[src/rtl/up_down_count_monitor_if.sv]
// Sample/status bundle between an up/down counter probe and its monitor.
// Optional wrap counter signal exists only with COUNT_MON_WRAP_CNT_EN defined.
interface up_down_count_monitor_if #(
  parameter int unsigned WIDTH = 3
);

  localparam int unsigned CNT_W = 8;

  logic             valid;
  logic [WIDTH-1:0] Q_in;
  logic             locked;
  logic             dir;
  logic             err;
  logic [CNT_W-1:0] err_cnt;
`ifdef COUNT_MON_WRAP_CNT_EN
  logic [CNT_W-1:0] wrap_cnt;
`endif

  // Sample source: drives samples, observes monitor status.
  modport master (
    output valid,
    output Q_in,
    input  locked,
    input  dir,
    input  err,
    input  err_cnt
`ifdef COUNT_MON_WRAP_CNT_EN
    , input wrap_cnt
`endif
  );

  // Monitor: consumes samples, produces status.
  modport slave (
    input  valid,
    input  Q_in,
    output locked,
    output dir,
    output err,
    output err_cnt
`ifdef COUNT_MON_WRAP_CNT_EN
    , output wrap_cnt
`endif
  );

endinterface

[src/rtl/up_down_count_monitor.sv]
// Watches the output of an up/down counter and checks that consecutive valid
// samples step by +1, -1 or stall (mod 2^WIDTH) once a direction is locked.
// Optional feature: define COUNT_MON_WRAP_CNT_EN to add the wrap_cnt counter.
// WIDTH must be >= 2 so that +1 and -1 are distinguishable.
module up_down_count_monitor #(
  parameter int unsigned WIDTH = 3
) (
  input logic                    clk,
  input logic                    clear_n,
  up_down_count_monitor_if.slave mon
);

  localparam int unsigned CNT_W = 8;
  localparam logic [CNT_W-1:0] CNT_MAX = '1;

  typedef enum logic [1:0] {
    IDLE      = 2'd0,
    SYNC      = 2'd1,
    LOCK_UP   = 2'd2,
    LOCK_DOWN = 2'd3
  } state_e;

  state_e           state_q, state_d;
  logic [WIDTH-1:0] prev_q, prev_d;
  logic             locked_q, locked_d;
  logic             dir_q, dir_d;
  logic             err_q, err_d;
  logic [CNT_W-1:0] err_cnt_q, err_cnt_d;

  logic [WIDTH-1:0] prev_inc_c;
  logic [WIDTH-1:0] prev_dec_c;
  logic             is_inc_c;
  logic             is_dec_c;
  logic             is_same_c;
  logic             seq_err_c;

  // Neighbours of the previous sample; the natural WIDTH-bit wrap gives mod 2^WIDTH.
  assign prev_inc_c = prev_q + WIDTH'(1);
  assign prev_dec_c = prev_q - WIDTH'(1);
  assign is_inc_c   = (mon.Q_in == prev_inc_c);
  assign is_dec_c   = (mon.Q_in == prev_dec_c);
  assign is_same_c  = (mon.Q_in == prev_q);

  // State register and registered outputs.
  always_ff @(posedge clk or negedge clear_n) begin
    if (!clear_n) begin
      state_q   <= IDLE;
      prev_q    <= '0;
      locked_q  <= 1'b0;
      dir_q     <= 1'b0;
      err_q     <= 1'b0;
      err_cnt_q <= '0;
    end else begin
      state_q   <= state_d;
      prev_q    <= prev_d;
      locked_q  <= locked_d;
      dir_q     <= dir_d;
      err_q     <= err_d;
      err_cnt_q <= err_cnt_d;
    end
  end

  // Next-state and next-output decode; idle cycles hold everything but err.
  always_comb begin
    state_d   = state_q;
    prev_d    = prev_q;
    dir_d     = dir_q;
    err_d     = 1'b0;
    err_cnt_d = err_cnt_q;
    seq_err_c = 1'b0;

    if (mon.valid) begin
      prev_d = mon.Q_in;
      case (state_q)
        IDLE: begin
          state_d = SYNC;
        end
        SYNC: begin
          if (is_inc_c) begin
            state_d = LOCK_UP;
          end else if (is_dec_c) begin
            state_d = LOCK_DOWN;
          end
        end
        LOCK_UP: begin
          if (is_inc_c || is_same_c) begin
            state_d = LOCK_UP;
          end else if (is_dec_c) begin
            state_d = LOCK_DOWN;
          end else begin
            state_d   = SYNC;
            seq_err_c = 1'b1;
          end
        end
        LOCK_DOWN: begin
          if (is_dec_c || is_same_c) begin
            state_d = LOCK_DOWN;
          end else if (is_inc_c) begin
            state_d = LOCK_UP;
          end else begin
            state_d   = SYNC;
            seq_err_c = 1'b1;
          end
        end
        default: begin
          state_d = IDLE;
        end
      endcase
    end

    err_d = seq_err_c;
    if (seq_err_c && (err_cnt_q != CNT_MAX)) begin
      err_cnt_d = err_cnt_q + CNT_W'(1);
    end

    locked_d = (state_d == LOCK_UP) || (state_d == LOCK_DOWN);
    if (state_d == LOCK_UP) begin
      dir_d = 1'b0;
    end else if (state_d == LOCK_DOWN) begin
      dir_d = 1'b1;
    end
  end

  assign mon.locked  = locked_q;
  assign mon.dir     = dir_q;
  assign mon.err     = err_q;
  assign mon.err_cnt = err_cnt_q;

`ifdef COUNT_MON_WRAP_CNT_EN
  localparam logic [WIDTH-1:0] Q_MAX = '1;

  logic [CNT_W-1:0] wrap_cnt_q, wrap_cnt_d;
  logic             wrap_c;

  // In-sequence wrap while locked: max->0 going up, 0->max going down.
  always_comb begin
    wrap_c = 1'b0;
    if (mon.valid) begin
      if ((state_q == LOCK_UP) && (prev_q == Q_MAX) && (mon.Q_in == '0)) begin
        wrap_c = 1'b1;
      end else if ((state_q == LOCK_DOWN) && (prev_q == '0) && (mon.Q_in == Q_MAX)) begin
        wrap_c = 1'b1;
      end
    end
    wrap_cnt_d = wrap_cnt_q;
    if (wrap_c && (wrap_cnt_q != CNT_MAX)) begin
      wrap_cnt_d = wrap_cnt_q + CNT_W'(1);
    end
  end

  // Saturating wrap counter register.
  always_ff @(posedge clk or negedge clear_n) begin
    if (!clear_n) begin
      wrap_cnt_q <= '0;
    end else begin
      wrap_cnt_q <= wrap_cnt_d;
    end
  end

  assign mon.wrap_cnt = wrap_cnt_q;
`endif

endmodule
[src/flat_wrapper.sv]
// flat-port wrapper written by rule: the top's interface ports become plain ports
module up_down_count_monitor_flat 
#(
  parameter int unsigned WIDTH = 3
)
  (clk, clear_n, mon_valid, mon_Q_in, mon_locked, mon_dir, mon_err, mon_err_cnt);
  up_down_count_monitor_if #(.WIDTH(WIDTH)) mon_i ();
  input logic clk;
  input logic clear_n;
  input wire logic [$bits(mon_i.valid)-1:0] mon_valid;
  input wire logic [$bits(mon_i.Q_in)-1:0] mon_Q_in;
  output wire logic [$bits(mon_i.locked)-1:0] mon_locked;
  output wire logic [$bits(mon_i.dir)-1:0] mon_dir;
  output wire logic [$bits(mon_i.err)-1:0] mon_err;
  output wire logic [$bits(mon_i.err_cnt)-1:0] mon_err_cnt;
  assign mon_i.valid = mon_valid;
  assign mon_i.Q_in = mon_Q_in;
  assign mon_locked = mon_i.locked;
  assign mon_dir = mon_i.dir;
  assign mon_err = mon_i.err;
  assign mon_err_cnt = mon_i.err_cnt;
  up_down_count_monitor #(.WIDTH(WIDTH)) u_core (.clk(clk), .clear_n(clear_n), .mon(mon_i));
endmodule
[config.mk]
export PLATFORM = ihp-sg13g2
export DESIGN_NAME = up_down_count_monitor_flat
export DESIGN_NICKNAME = d
export VERILOG_FILES = /design/src/rtl/up_down_count_monitor_if.sv /design/src/rtl/up_down_count_monitor.sv /design/src/flat_wrapper.sv
export SDC_FILE = /design/constraint.sdc
export NUM_CORES = 1
export LEC_CHECK = 0
export BUFFER_PORTS_ARGS = -buffer_cell sg13g2_buf_2
export CORE_UTILIZATION = 26
export CTS_CLUSTER_SIZE = 6
export DETAILED_ROUTE_END_ITERATION = 12
export GPL_ROUTABILITY_DRIVEN = 0
export GPL_TIMING_DRIVEN = 0
export PLACE_DENSITY = 0.5
export SLEW_MARGIN = 20
export SYNTH_ARGS = -nofsm -noshare
export SYNTH_HDL_FRONTEND = slang
export SYNTH_SLANG_ARGS = --single-unit
[constraint.sdc]
create_clock -name clk -period 1.4 [get_ports clk]
set_input_delay 0.14 -clock clk [delete_from_list [all_inputs] [get_ports clk]]
set_output_delay 0.14 -clock clk [all_outputs]
set_load 0.01 [all_outputs]
### Word-level counts from Yosys, hierarchy flattened

Cells that the tools add are included.

| operators by class | value |
|---|---|
| add/subtract/negate cells | 3 |
| eq/ne operators | 9 |
| mux-type cells | 16 |
| reduce and logical (&&, ||, !) cells | 6 |

Operators with widths:

| kind | count |
|---|---|
| $mux 2 | 7 |
| $eq 3x3->1 | 3 |
| $add 8x1->8 const B | 1 |
| $eq 2x2->1 const B | 4 |
| $ne 8x8->1 const B | 1 |
| $pmux 2 s4 | 1 |
| $mux 1 | 7 |
| $add 3x1->3 const B | 1 |
| $logic_or 1x1->1 | 3 |
| $sub 3x1->3 const B | 1 |
| $eq 2x1->1 const B | 1 |
| $logic_not 2->1 | 1 |
| $pmux 1 s2 | 1 |
| $reduce_bool 2->1 | 1 |
| $logic_and 1x1->1 | 1 |

| word-level totals | value |
|---|---|
| flip-flop bits (word level) | 16 |
| input port bits | 6 |
| output and inout port bits | 11 |
| logic and storage cells | 40 |

### Depth between registers and ports, before layout

Gate-level depths: netlist (run 1).

| logic depth | value |
|---|---|
| depth after elaboration | 9 |
| mapped depth | 6 |
| mapped depth without buffers | 6 |

### Worst setup path before layout (run 1)

OpenSTA, ideal clock, no wires.

| timing | value |
|---|---|
| path kind | register -> register |
| from | register u_core.prev_q[1] |
| to | register u_core.err_cnt_q[2] (netlist: u_core.mon.err_cnt[2]) |
| library setup time | 0.124 ns |
| arrival time | 1.099 ns |
| path slack | 0.177 ns |
| cell stages (with the launch flop) | 6 |
| path buffers | 0 |
| cells stage by stage | dfrbpq_1 mux2_1 a221oi_1 nand4_1 nor3_1 xor2_1 |

| between the ends | value |
|---|---|
| cells in the longest elaborated chain, start to end | 7 |
| elaborated cells between the ends (all ways) | 14 |

RTL lines:

| what | line | text |
|---|---|---|
| start, declared | up_down_count_monitor.sv:24 | `logic [WIDTH-1:0] prev_q, prev_d;` |
| start signal, assigned | up_down_count_monitor.sv:55 | `prev_q <= prev_d;` |
| $add 3x1->3 / $sub 3x1->3 (equally long branches) | up_down_count_monitor.sv:38, up_down_count_monitor.sv:39 |  |
| $eq 3x3->1 (on tied branches) | up_down_count_monitor.sv:40, up_down_count_monitor.sv:41 |  |
| $mux 1, or another cell as far along | up_down_count_monitor.sv:98 | `end else if (is_inc_c) begin` |
| $mux 1 (on tied branches) | up_down_count_monitor.sv:96, up_down_count_monitor.sv:86 |  |
| $pmux 1 s2 * | up_down_count_monitor.sv:74 | `case (state_q)` |
| $mux 1 * | up_down_count_monitor.sv:72 | `if (mon.valid) begin` |
| $logic_and 1x1->1 * | up_down_count_monitor.sv:112 | `if (seq_err_c && (err_cnt_q != CNT_MAX)) begin` |
| end signal, assigned | up_down_count_monitor.sv:59 | `err_cnt_q <= err_cnt_d;` |
| end, declared | up_down_count_monitor.sv:28 | `logic [CNT_W-1:0] err_cnt_q, err_cnt_d;` |

Every way passes the cells marked *; elsewhere a longest branch is shown, timed or not.
A chain may end at the register's enable or synchronous reset.

### Worst setup path in the final report (run 1)

| timing | value |
|---|---|
| from | register u_core.prev_q[0] |
| to | register u_core.err_cnt_q[2] (netlist: u_core.mon.err_cnt[2]) |

Same word-level chain as after synthesis.

==> out/qor.csv, run 1 <==
stage,metric,value,unit
run_status,status,finished clean,
logic_synthesis,synth_area,0.001403,mm²
layout,design_area,0.001657,mm²
setup_path,reg2regPathDepth,7,
setup_path,worstPathRequired,1.45,ns
setup_path,crit_family,simple AND/OR/NAND/NOR gates,
sta,fmax,0.7779,GHz
logic_synthesis,synthXorXnorAreaFrac,9.315,%
sta,min_period,1.285,ns
floorplanning,die_area,0.01176,mm²
logic_synthesis,synthesis.instances,77,
placement,port_buffers,16,
clock_tree,cts.sinks,15,
layout,fin_cells,102,
global_routing,grt-ovfl-total,0,
setup_path,path_class,reg2reg,
global_routing,grt_pass1_vias,618,
sta,finalClockSkew,0.001970,ns
setup_path,r2r-end,u_core.mon.err_cnt[2]$_DFFE_PN0P_,
global_routing,grt_pass1_wl,3.830,mm
floorplanning,io_pins,17,
logic_synthesis,synth.avg_cell_area,18.21,µm²
setup_path,start_kind,flip-flop,
placement,dpl_cell_area,0.001562,mm²
worst_hold_path,min_from,mon_Q_in[2],
setup_path,crit_chain,nor2b_1 -> mux2_1 -> a221oi_1 -> nand4_1 -> buf_4 -> nor3_1 -> xor2_1,
sta,fin_tns_setup,0,ns
floorplanning,num_rows,19,
detailed_routing,detail-route-antenna-nets,0,
sta,finalSetupViolations,0,
logic_synthesis,yosys.area_share.simple,19.92,%
detailed_routing,vias_per_cell,5.725,
detailed_routing,drt_pre_antenna_iters,4,
setup_path,cpMaxStageDelayCell,dfrbpq_1,
logic_synthesis,ys_seq_elements,15,
sta,fin_crit_sh,91.82,%
floorplanning,die_x,108.4,µm
layout,nets,109,
setup_path,cp_num_buf_inv,1,
detailed_routing,metal2Wirelength,1.411,mm
power,leakage,227.9,nW
logic_synthesis,ys_seq_area_share,52.39,%
clock_tree,hold_buffers,0,
worst_hold_path,whs_endpoint,u_core.prev_q[2]$_DFFE_PN0P_,
setup_path,arrival,1.34,ns
logic_synthesis,synth_compound_area_share,8.148,%
layout,areaGrowthSynthToFinish,18.11,%
clock_tree,clock_latency,0.18,ns
floorplanning,core_area,0.005240,mm²
detailed_routing,drt-total-wl,2.293,mm
floorplanning,die_y,108.4,µm
global_routing,grt_start_max_net_pins,9,
layout,drive_above_1_share,24.51,%
layout,n_antenna_cell,0,
setup_path,rrSetupSlack,0.11,ns
setup_path,crit_start,u_core.prev_q[0]$_DFFE_PN0P_,
sta,fanout_violations,0,
logic_synthesis,ys.warnings.count,1,
clock_tree,cts_tree,built,
setup_path,rr_startpoint,u_core.prev_q[0]$_DFFE_PN0P_,
setup_path,end_kind,flip-flop,
global_routing,track_usage,2.980,%
worst_hold_path,holdPathStages,2,
placement,dp.final_hpwl,1.811,mm
detailed_routing,route.metal3.wl,855,µm
sta,rsz0062_at_grt,false,
detailed_routing,drt_iter0_drc,19,
logic_synthesis,syn_nets,83,
floorplanning,taps,0,
placement,pre_cts_ws,-0.08298,ns
sta,worst_slack,0.1146,ns
power,powerDensity,783.2,mW/mm²
logic_synthesis,synth_comb_area_leader,simple AND/OR/NAND/NOR gates,
job,max_cap_violations,0,
detailed_routing,num_vias,584,
global_routing,grt_antenna_before_repair,0,
power,peakVddDrop,8.246,mV
detailed_routing,wl_per_cell,22.48,µm
logic_synthesis,ys_types,23,
setup_path,critPathMaxStageDelay,0.21,ns
clock_tree,clk_pin_slew,0.03,ns
sta,tightest_slew,0.2422,ns
setup_path,critPathMaxFanout,6,
placement,dp_cells,95,
detailed_routing,metal4_length,26,µm
sta,finalHoldViolCount,0,
layout,utilization,31.61,%
detailed_routing,drc,0,
worst_hold_path,hold_path_class,in2reg,
clock_tree,cts_inserted_buffers,5,
sta,relSlewSlack,90.34,%
floorplanning,initial_utilization,26.77,%
logic_synthesis,synth_flop_cell,dfrbpq_1,
clock_tree,htree_levels,2,
clock_tree,clock-root-buffer,buf_4,
sta,maxSlewViolCount,0,
clock_tree,cts_buffer_depth,2,
logic_synthesis,synthMuxAreaShare,7.892,%
==> worst max path at each step <==
stage / to / slack (ns) / cells past startpoint
after floorplan: u_core.mon.err_cnt[2]$_DFFE_PN0P_ / 0.18 / 5
after global placement: u_core.mon.err_cnt[5]$_DFFE_PN0P_ / -0.05 / 7
after detailed placement: u_core.mon.err_cnt[2]$_DFFE_PN0P_ / -0.08 / 7
after CTS: u_core.mon.err_cnt[2]$_DFFE_PN0P_ / 0.12 / 6
after global routing: u_core.mon.err_cnt[2]$_DFFE_PN0P_ / 0.01 / 7
final: u_core.mon.err_cnt[2]$_DFFE_PN0P_ / 0.11 / 7
==> per-layer routing <==
| layer | part of all wire (%) | global-route usage (%) |
|---|---|---|
| Metal4 | 1.1 | 0 |
| Metal2 | 62 | 8.455 |
| Metal5 | 0 | 0 |
| Metal3 | 37 | 4.074 |
==> power breakdown <==
part	total (mW)	internal, mW	switching, mW
registers	0.805	0.729	0.0762
logic	0.265	0.139	0.126
clock network	0.228	0.133	0.0949
==> state kept, by name, indices dropped and copies added (netlist names) <==
| register | count |
|---|---|
| u_core.mon.err_cnt | 8 |
| u_core.mon.err | 1 |
| u_core.prev_q | 3 |
| u_core.state_q | 1 |
| u_core.mon.locked | 1 |
| u_core.mon.dir | 1 |
==> cells in the mapped netlist, drive strengths merged, types with 3 or more instances <==
cell type  number  area (µm²)
nor2            5       36.29
nand2b          6       54.43
mux2            6       110.7
xnor2           5       72.58
dfrbpq         15       734.8
nor3            3       27.22
nand4           4       43.55
o21ai           5       45.36
inv             6       32.66
xor2            4       58.06
==> layout make-up <==
class                      count  area (µm²)
fill                         367        3583
sequential                    15       736.6
multi-input combinational     56       635.0
timing repair buffer          19       174.2
clock buffer                   5       72.58
inverter                       6       32.66
clock inverter                 1       5.443
==> kinds of logic (layout without fill, tap and decap cells) <==
family,count (synthesis),after routing
simple gates,30,30
flops,15,15
compound gates,11,11
xor+xnor,9,9
mux,6,6
buf+inv,6,31
==> layout by cell type (no fill, tap or decap) <==
| cell type | instances |
|---|---|
| nor2b_2 | 1 |
| nand4_1 | 4 |
| buf_4 | 6 |
| nor4_1 | 1 |
| xnor2_1 | 5 |
| nand2b_1 | 6 |
| inv_1 | 7 |
| a21o_1 | 2 |
| xor2_1 | 4 |
| mux2_2 | 1 |
| a22oi_1 | 1 |
| buf_1 | 2 |
| and3_1 | 2 |
| nor3_1 | 3 |
| dfrbpq_2 | 1 |
| nor2b_1 | 1 |
| a21oi_1 | 2 |
| or2_1 | 1 |
| nand2_1 | 2 |
| nor2_1 | 5 |
| a221oi_1 | 1 |
| and2_1 | 2 |
| o21ai_1 | 5 |
| dfrbpq_1 | 14 |
| mux2_1 | 5 |
| nand3_1 | 2 |
| buf_2 | 16 |
==> stage by stage <==
stage | total power, mW | hold slack, ns
floorplan | 0.9451 | 0.2370
global route | 1.373 | 0.1774
global placement | 1.069 | 0.2792
detailed placement | 1.079 | 0.2854
finish | 1.297 | 0.1802
CTS | 1.314 | 0.1798
==> what timing repair did <==
action / 4_1_cts / 5_1_grt
pin swaps: 1 / 1
setup buffers: 1 / 0
endpoints found under the hold margin: 0 / 0
setup endpoints to repair: 5 / 2
gates resized for setup: 0 / 1
No activity file was read; power rests on OpenSTA's default activity.
==> inputs of run 2 (changes only) <==
- PLACE_DENSITY: 0.5 -> default
- clock period: 1.4 -> 1.05 ns (I/O delays scaled with it)
==> out/qor.csv, run 2 (same netlist as run 1, synthesis figures left out) <==
stage,metric,value,unit,change
worst_hold_path,hold_path_class,in2reg,,
floorplanning,core_area,0.005240,mm²,unchanged
floorplanning,die_area,0.01176,mm²,unchanged
sta,finalClockSkew,0.005052,ns,+0.003082 ns
sta,fanout_violations,0,,unchanged
layout,drive_above_1_share,33.91,%,+9.4 points
clock_tree,cts.sinks,15,,unchanged
placement,dp_cells,95,,unchanged
detailed_routing,drt_pre_antenna_iters,4,,unchanged
run_status,violations,setup timing,,
detailed_routing,detail-route-antenna-nets,0,,unchanged
sta,tightest_slew,0.2213,ns,-0.02096 ns
sta,relSlewSlack,91.17,%,+0.84 points
detailed_routing,vias_per_cell,5.800,,+1.3%
detailed_routing,wl_per_cell,21.57,µm,-4.1%
job,max_cap_violations,0,,unchanged
setup_path,worstPathRequired,1.11,ns,-0.34 ns
sta,finalSetupViolations,11,,+11
clock_tree,clock_latency,0.18,ns,about the same
global_routing,grt_pass1_vias,662,,+7.1%
clock_tree,cts_inserted_buffers,5,,unchanged
run_status,status,"complete, but fails checks",,
sta,finalHoldViolCount,0,,unchanged
layout,layout_commonest_cell,buf_2,,
floorplanning,die_x,108.4,µm,unchanged
sta,fmax,0.8047,GHz,+3.4%
clock_tree,cts_tree,built,,
detailed_routing,drt-total-wl,2.480,mm,+8.2%
power,leakage,222.1,nW,-2.5%
layout,nets,120,,+10%
detailed_routing,num_vias,667,,+14%
global_routing,grt-ovfl-total,0,,unchanged
layout,n_antenna_cell,0,,unchanged
sta,min_period,1.243,ns,-0.04279 ns
setup_path,end_kind,flip-flop,,
global_routing,track_usage,2.997,%,+0.017 points
layout,largest_reg_flops,8,,unchanged
sta,rsz0062_at_grt,true,,
clock_tree,clock-root-buffer,buf_4,,
sta,maxSlewViolCount,0,,unchanged
floorplanning,num_rows,19,,unchanged
setup_path,path_class,reg2reg,,
clock_tree,cts_buffer_depth,2,,unchanged
floorplanning,initial_utilization,26.77,%,unchanged
clock_tree,htree_levels,2,,unchanged
floorplanning,taps,0,,unchanged
global_routing,grt_antenna_before_repair,0,,unchanged
sta,fin_crit_sh,118.3,%,+27 points
layout,areaGrowthSynthToFinish,30.01,%,
detailed_routing,drc,0,,unchanged
clock_tree,clk_pin_slew,0.04,ns,about the same
layout,fin_cells,115,,+13%
power,peakVddDrop,12.26,mV,+49%
global_routing,grt_start_max_net_pins,9,,unchanged
floorplanning,io_pins,17,,unchanged
setup_path,critPathMaxFanout,4,,-2
floorplanning,die_y,108.4,µm,unchanged
placement,dp.final_hpwl,1.748,mm,-3.5%
global_routing,grt_pass1_wl,3.931,mm,+2.6%
layout,final_cell_mix,"18 x buf_2, 12 x buf_1, 12 x dfrbpq_1, 7 x inv_1, 6 x buf_4",,
power,powerDensity,996.5,mW/mm²,+27%
detailed_routing,drt_iter0_drc,36,,+17
layout,fillers,341,,-7.1%
power,p_total,1.817,mW,+40%
placement,port_buffers,16,,unchanged
setup_path,arrival,1.30,ns,-0.04 ns
sta,worst_slack,-0.1927,ns,-0.3072 ns
setup_path,start_kind,flip-flop,,
[run 2: cell types whose count changed in the layout (fill, tap and decap cells not counted), sizes merged]
cell / previous run / this run
buf: 24 / 37
[run 2: layout make-up]
cell class | instances | area [µm²] | area share, %
Multi-Input combinational cell | 56 | 684.0 | 37.51
Clock buffer | 7 | 87.09 | 4.776
Timing Repair Buffer | 30 | 274.0 | 15.02
Clock inverter | 1 | 5.443 | 0.2985
Inverter | 6 | 32.66 | 1.791
Sequential cell | 15 | 740.3 | 40.60
[run 2: metal layers]
layer	GRT usage (%)	up-vias	wire length [µm]
Metal1	-	353	-
Metal2	8.455	302	1477
Metal4	0.3659	0	65
Metal5	0	-	0
Metal3	3.865	12	937
[run 2: path summary, 6_finish.rpt]
kind	startpoint	endpoint	slack (ns)	cells after the start
setup / recovery	u_core.prev_q[0]$_DFFE_PN0P_	u_core.mon.dir$_DFFE_PN0P_	-0.19	8
hold / removal	mon_Q_in[2]	u_core.prev_q[2]$_DFFE_PN0P_	0.15	2
setup reg to reg	u_core.prev_q[0]$_DFFE_PN0P_	u_core.mon.dir$_DFFE_PN0P_	-0.19	8
hold reg to reg	u_core.mon.err_cnt[3]$_DFFE_PN0P_	u_core.mon.err_cnt[3]$_DFFE_PN0P_	0.30	1
max in group asynchronous	clear_n	u_core.mon.dir$_DFFE_PN0P_	0.68	2
min in group asynchronous	clear_n	u_core.mon.err_cnt[4]$_DFFE_PN0P_	0.31	2
[run 2: stage by stage]
stage                     TNS (ns)  hold WS [ns]  instance area (µm²)  setup slack [ns]  utilization [%]
after global placement      -1.722        0.2772                 1553           -0.3052            29.64
after CTS                   -1.330        0.1507                 1744           -0.1712            33.28
after global routing        -2.130        0.1545                 1823           -0.2751            34.80
after floorplan            -0.5477        0.2020                 1408           -0.1437                -
after detailed placement    -2.172        0.2875                 1568           -0.3618            29.92
final                       -1.521        0.1491                 1823           -0.1927            34.80
[run 2: where the power goes]
group	switching, mW	internal (mW)
Clock	0.127	0.198
Combinational	0.201	0.215
Sequential	0.102	0.974
Total	0.429	1.39
[run 2: worst max-delay path, cell delays in order (launching register included)]
cell	delay (ns)
dfrbpq_2	0.19
buf_2	0.08
nand2b_2	0.11
nor4_2	0.15
a221oi_1	0.06
buf_2	0.11
and2_2	0.09
o21ai_1	0.13
mux2_1	0.19
[run 2: timing repair]
action / 4_1_cts / 5_1_grt
pin swaps: 6 / 8
setup endpoints to repair: 10 / 12
setup buffers: 7 / 6
gates resized for setup: 3 / 9
hold buffers: 0 / 0
==> inputs of run 3 (changes only) <==
- CORE_MARGIN: default -> 22
==> out/qor.csv, run 3 (same netlist as run 1, synthesis figures left out) <==
stage,metric,value,unit,change
run_status,status,"complete, but fails checks",,
run_status,violations,setup timing,,
detailed_routing,drt_pre_antenna_iters,4,,unchanged
layout,fin_cells,115,,unchanged
setup_path,cpMaxStageDelayCell,a221oi_1,,
setup_path,cp_num_buf_inv,1,,-1
layout,final_cell_mix,"17 x buf_2, 12 x buf_1, 12 x dfrbpq_1, 7 x inv_1, 6 x buf_4",,
sta,fin_crit_sh,122.8,%,+4.5 points
sta,relSlewSlack,89.14,%,-2.0 points
clock_tree,clk_pin_slew,0.04,ns,about the same
clock_tree,cts.sinks,15,,unchanged
sta,worst_slack,-0.2395,ns,-0.04687 ns
setup_path,crit_path_frequent_cell,mux2_1,,
detailed_routing,drt_iter0_drc,47,,+31%
layout,design_area,0.001842,mm²,+1.0%
sta,finalHoldViolCount,0,,unchanged
floorplanning,num_rows,19,,unchanged
setup_path,start_kind,flip-flop,,
setup_path,rrSetupSlack,-0.24,ns,-0.05 ns
sta,finalClockSkew,0.003470,ns,-0.001582 ns
placement,dp_cells,95,,unchanged
layout,areaGrowthSynthToFinish,31.31,%,
setup_path,worstPathRequired,1.11,ns,about the same
detailed_routing,metal4_length,80,µm,+23%
detailed_routing,top_layer_used,Metal4,,
floorplanning,io_pins,17,,unchanged
clock_tree,cts_tree,built,,
power,peakVddDrop,3.277,mV,-73%
setup_path,critPathMaxFanout,6,,+2
floorplanning,taps,0,,unchanged
power,p_total,1.848,mW,+1.7%
floorplanning,core_area,0.005240,mm²,unchanged
detailed_routing,vias_per_cell,5.957,,+2.7%
clock_tree,clock_latency,0.18,ns,about the same
floorplanning,die_y,117.4,µm,+8.3%
clock_tree,cts_buffer_depth,2,,unchanged
global_routing,track_usage,2.668,%,-0.33 points
detailed_routing,num_vias,685,,+2.7%
floorplanning,initial_utilization,26.77,%,unchanged
detailed_routing,detail-route-antenna-nets,0,,unchanged
detailed_routing,wl_per_cell,23.31,µm,+8.1%
power,leakage,222.2,nW,about the same
sta,rsz0062_at_grt,true,,
setup_path,crit_family,multiplexers,,
layout,drive_above_1_share,34.78,%,+0.87 points
sta,fmax,0.7755,GHz,-3.6%
sta,finalSetupViolations,11,,unchanged
floorplanning,die_area,0.01379,mm²,+17%
job,max_cap_violations,0,,unchanged
detailed_routing,route.metal3.wl,952,µm,+1.6%
sta,whs,0.1489,ns,-0.0002000 ns
placement,pre_cts_ws,-0.3956,ns,-0.03379 ns
detailed_routing,drc,0,,unchanged
sta,fanout_violations,0,,unchanged
global_routing,grt_start_max_net_pins,9,,unchanged
global_routing,grt_pass1_wl,4.024,mm,+2.4%
sta,min_period,1.290,ns,+0.04687 ns
worst_hold_path,hold_path_class,in2reg,,
detailed_routing,metal2Wirelength,1.649,mm,+12%
power,powerDensity,1003,mW/mm²,+0.70%
layout,layout_commonest_cell,buf_2,,
layout,largest_reg_flops,8,,unchanged
setup_path,path_class,reg2reg,,
layout,nets,120,,unchanged
sta,fin_tns_setup,-1.966,ns,-0.4448 ns
setup_path,end_kind,flip-flop,,
layout,utilization,35.15,%,+0.35 points
global_routing,grt-ovfl-total,0,,unchanged
floorplanning,die_x,117.4,µm,+8.3%
clock_tree,cts_inserted_buffers,5,,unchanged
sta,maxSlewViolCount,0,,unchanged
sta,tightest_slew,0.2724,ns,+0.05114 ns
placement,port_buffers,16,,unchanged
setup_path,arrival,1.35,ns,+0.05 ns
setup_path,crit_chain,mux2_1 -> a221oi_1 -> buf_1 -> and2_1 -> and3_1 -> mux2_1,,
placement,dp.final_hpwl,1.930,mm,+10%
global_routing,grt_antenna_before_repair,0,,unchanged
clock_tree,htree_levels,2,,unchanged
placement,dpl_cell_area,0.001568,mm²,unchanged
setup_path,critPathMaxStageDelay,0.25,ns,+0.06 ns
detailed_routing,drt-total-wl,2.681,mm,+8.1%
layout,n_antenna_cell,0,,unchanged
global_routing,grt_pass1_vias,656,,-0.91%
clock_tree,clock-root-buffer,buf_4,,
==> run 3: cell types whose count changed in the layout (fill, tap and decap cells not counted) <==
cell | before | now
nor2b_1 | 1 | 0
nor2b_2 | 1 | 2
buf_8 | 1 | 2
buf_2 | 18 | 17
==> run 3: report_power, final <==
group	internal, mW	total [mW]	switching, mW
Combinational	0.224	0.433	0.209
Clock	0.198	0.334	0.135
Sequential	0.974	1.08	0.107
==> run 3: layer usage <==
layer | vias up | GRT usage (%)
Metal5 | - | 0
Metal4 | 0 | 0
Metal3 | 21 | 3.618
Metal2 | 312 | 7.578
Metal1 | 352 | -
==> run 3: final cells by class <==
cell class / instances / area, µm²
clock inverter: 1 / 5.443
clock buffer: 7 / 87.09
fill: 339 / 3398
timing repair buffer: 30 / 288.5
sequential: 15 / 740.3
inverter: 6 / 32.66
multi-input combinational: 56 / 687.7
==> run 3: path summary, 6_finish.rpt <==
| kind | cells after the start | endpoint | from |
|---|---|---|---|
| setup / recovery | 6 | u_core.mon.err_cnt[6]$_DFFE_PN0P_ | u_core.prev_q[1]$_DFFE_PN0P_ |
| hold / removal | 2 | u_core.prev_q[2]$_DFFE_PN0P_ | mon_Q_in[2] |
| setup reg to reg | 6 | u_core.mon.err_cnt[6]$_DFFE_PN0P_ | u_core.prev_q[1]$_DFFE_PN0P_ |
| hold reg to reg | 1 | u_core.mon.err_cnt[3]$_DFFE_PN0P_ | u_core.mon.err_cnt[3]$_DFFE_PN0P_ |
| max in group asynchronous | 2 | u_core.mon.dir$_DFFE_PN0P_ | clear_n |
| min in group asynchronous | 2 | u_core.mon.err_cnt[4]$_DFFE_PN0P_ | clear_n |
==> run 3: what timing repair did <==
action	4_1_cts	5_1_grt
setup endpoints to repair	9	11
gates resized for setup	6	9
endpoints found under the hold margin	0	0
hold buffers	0	0
pin swaps	8	7
setup buffers	5	7
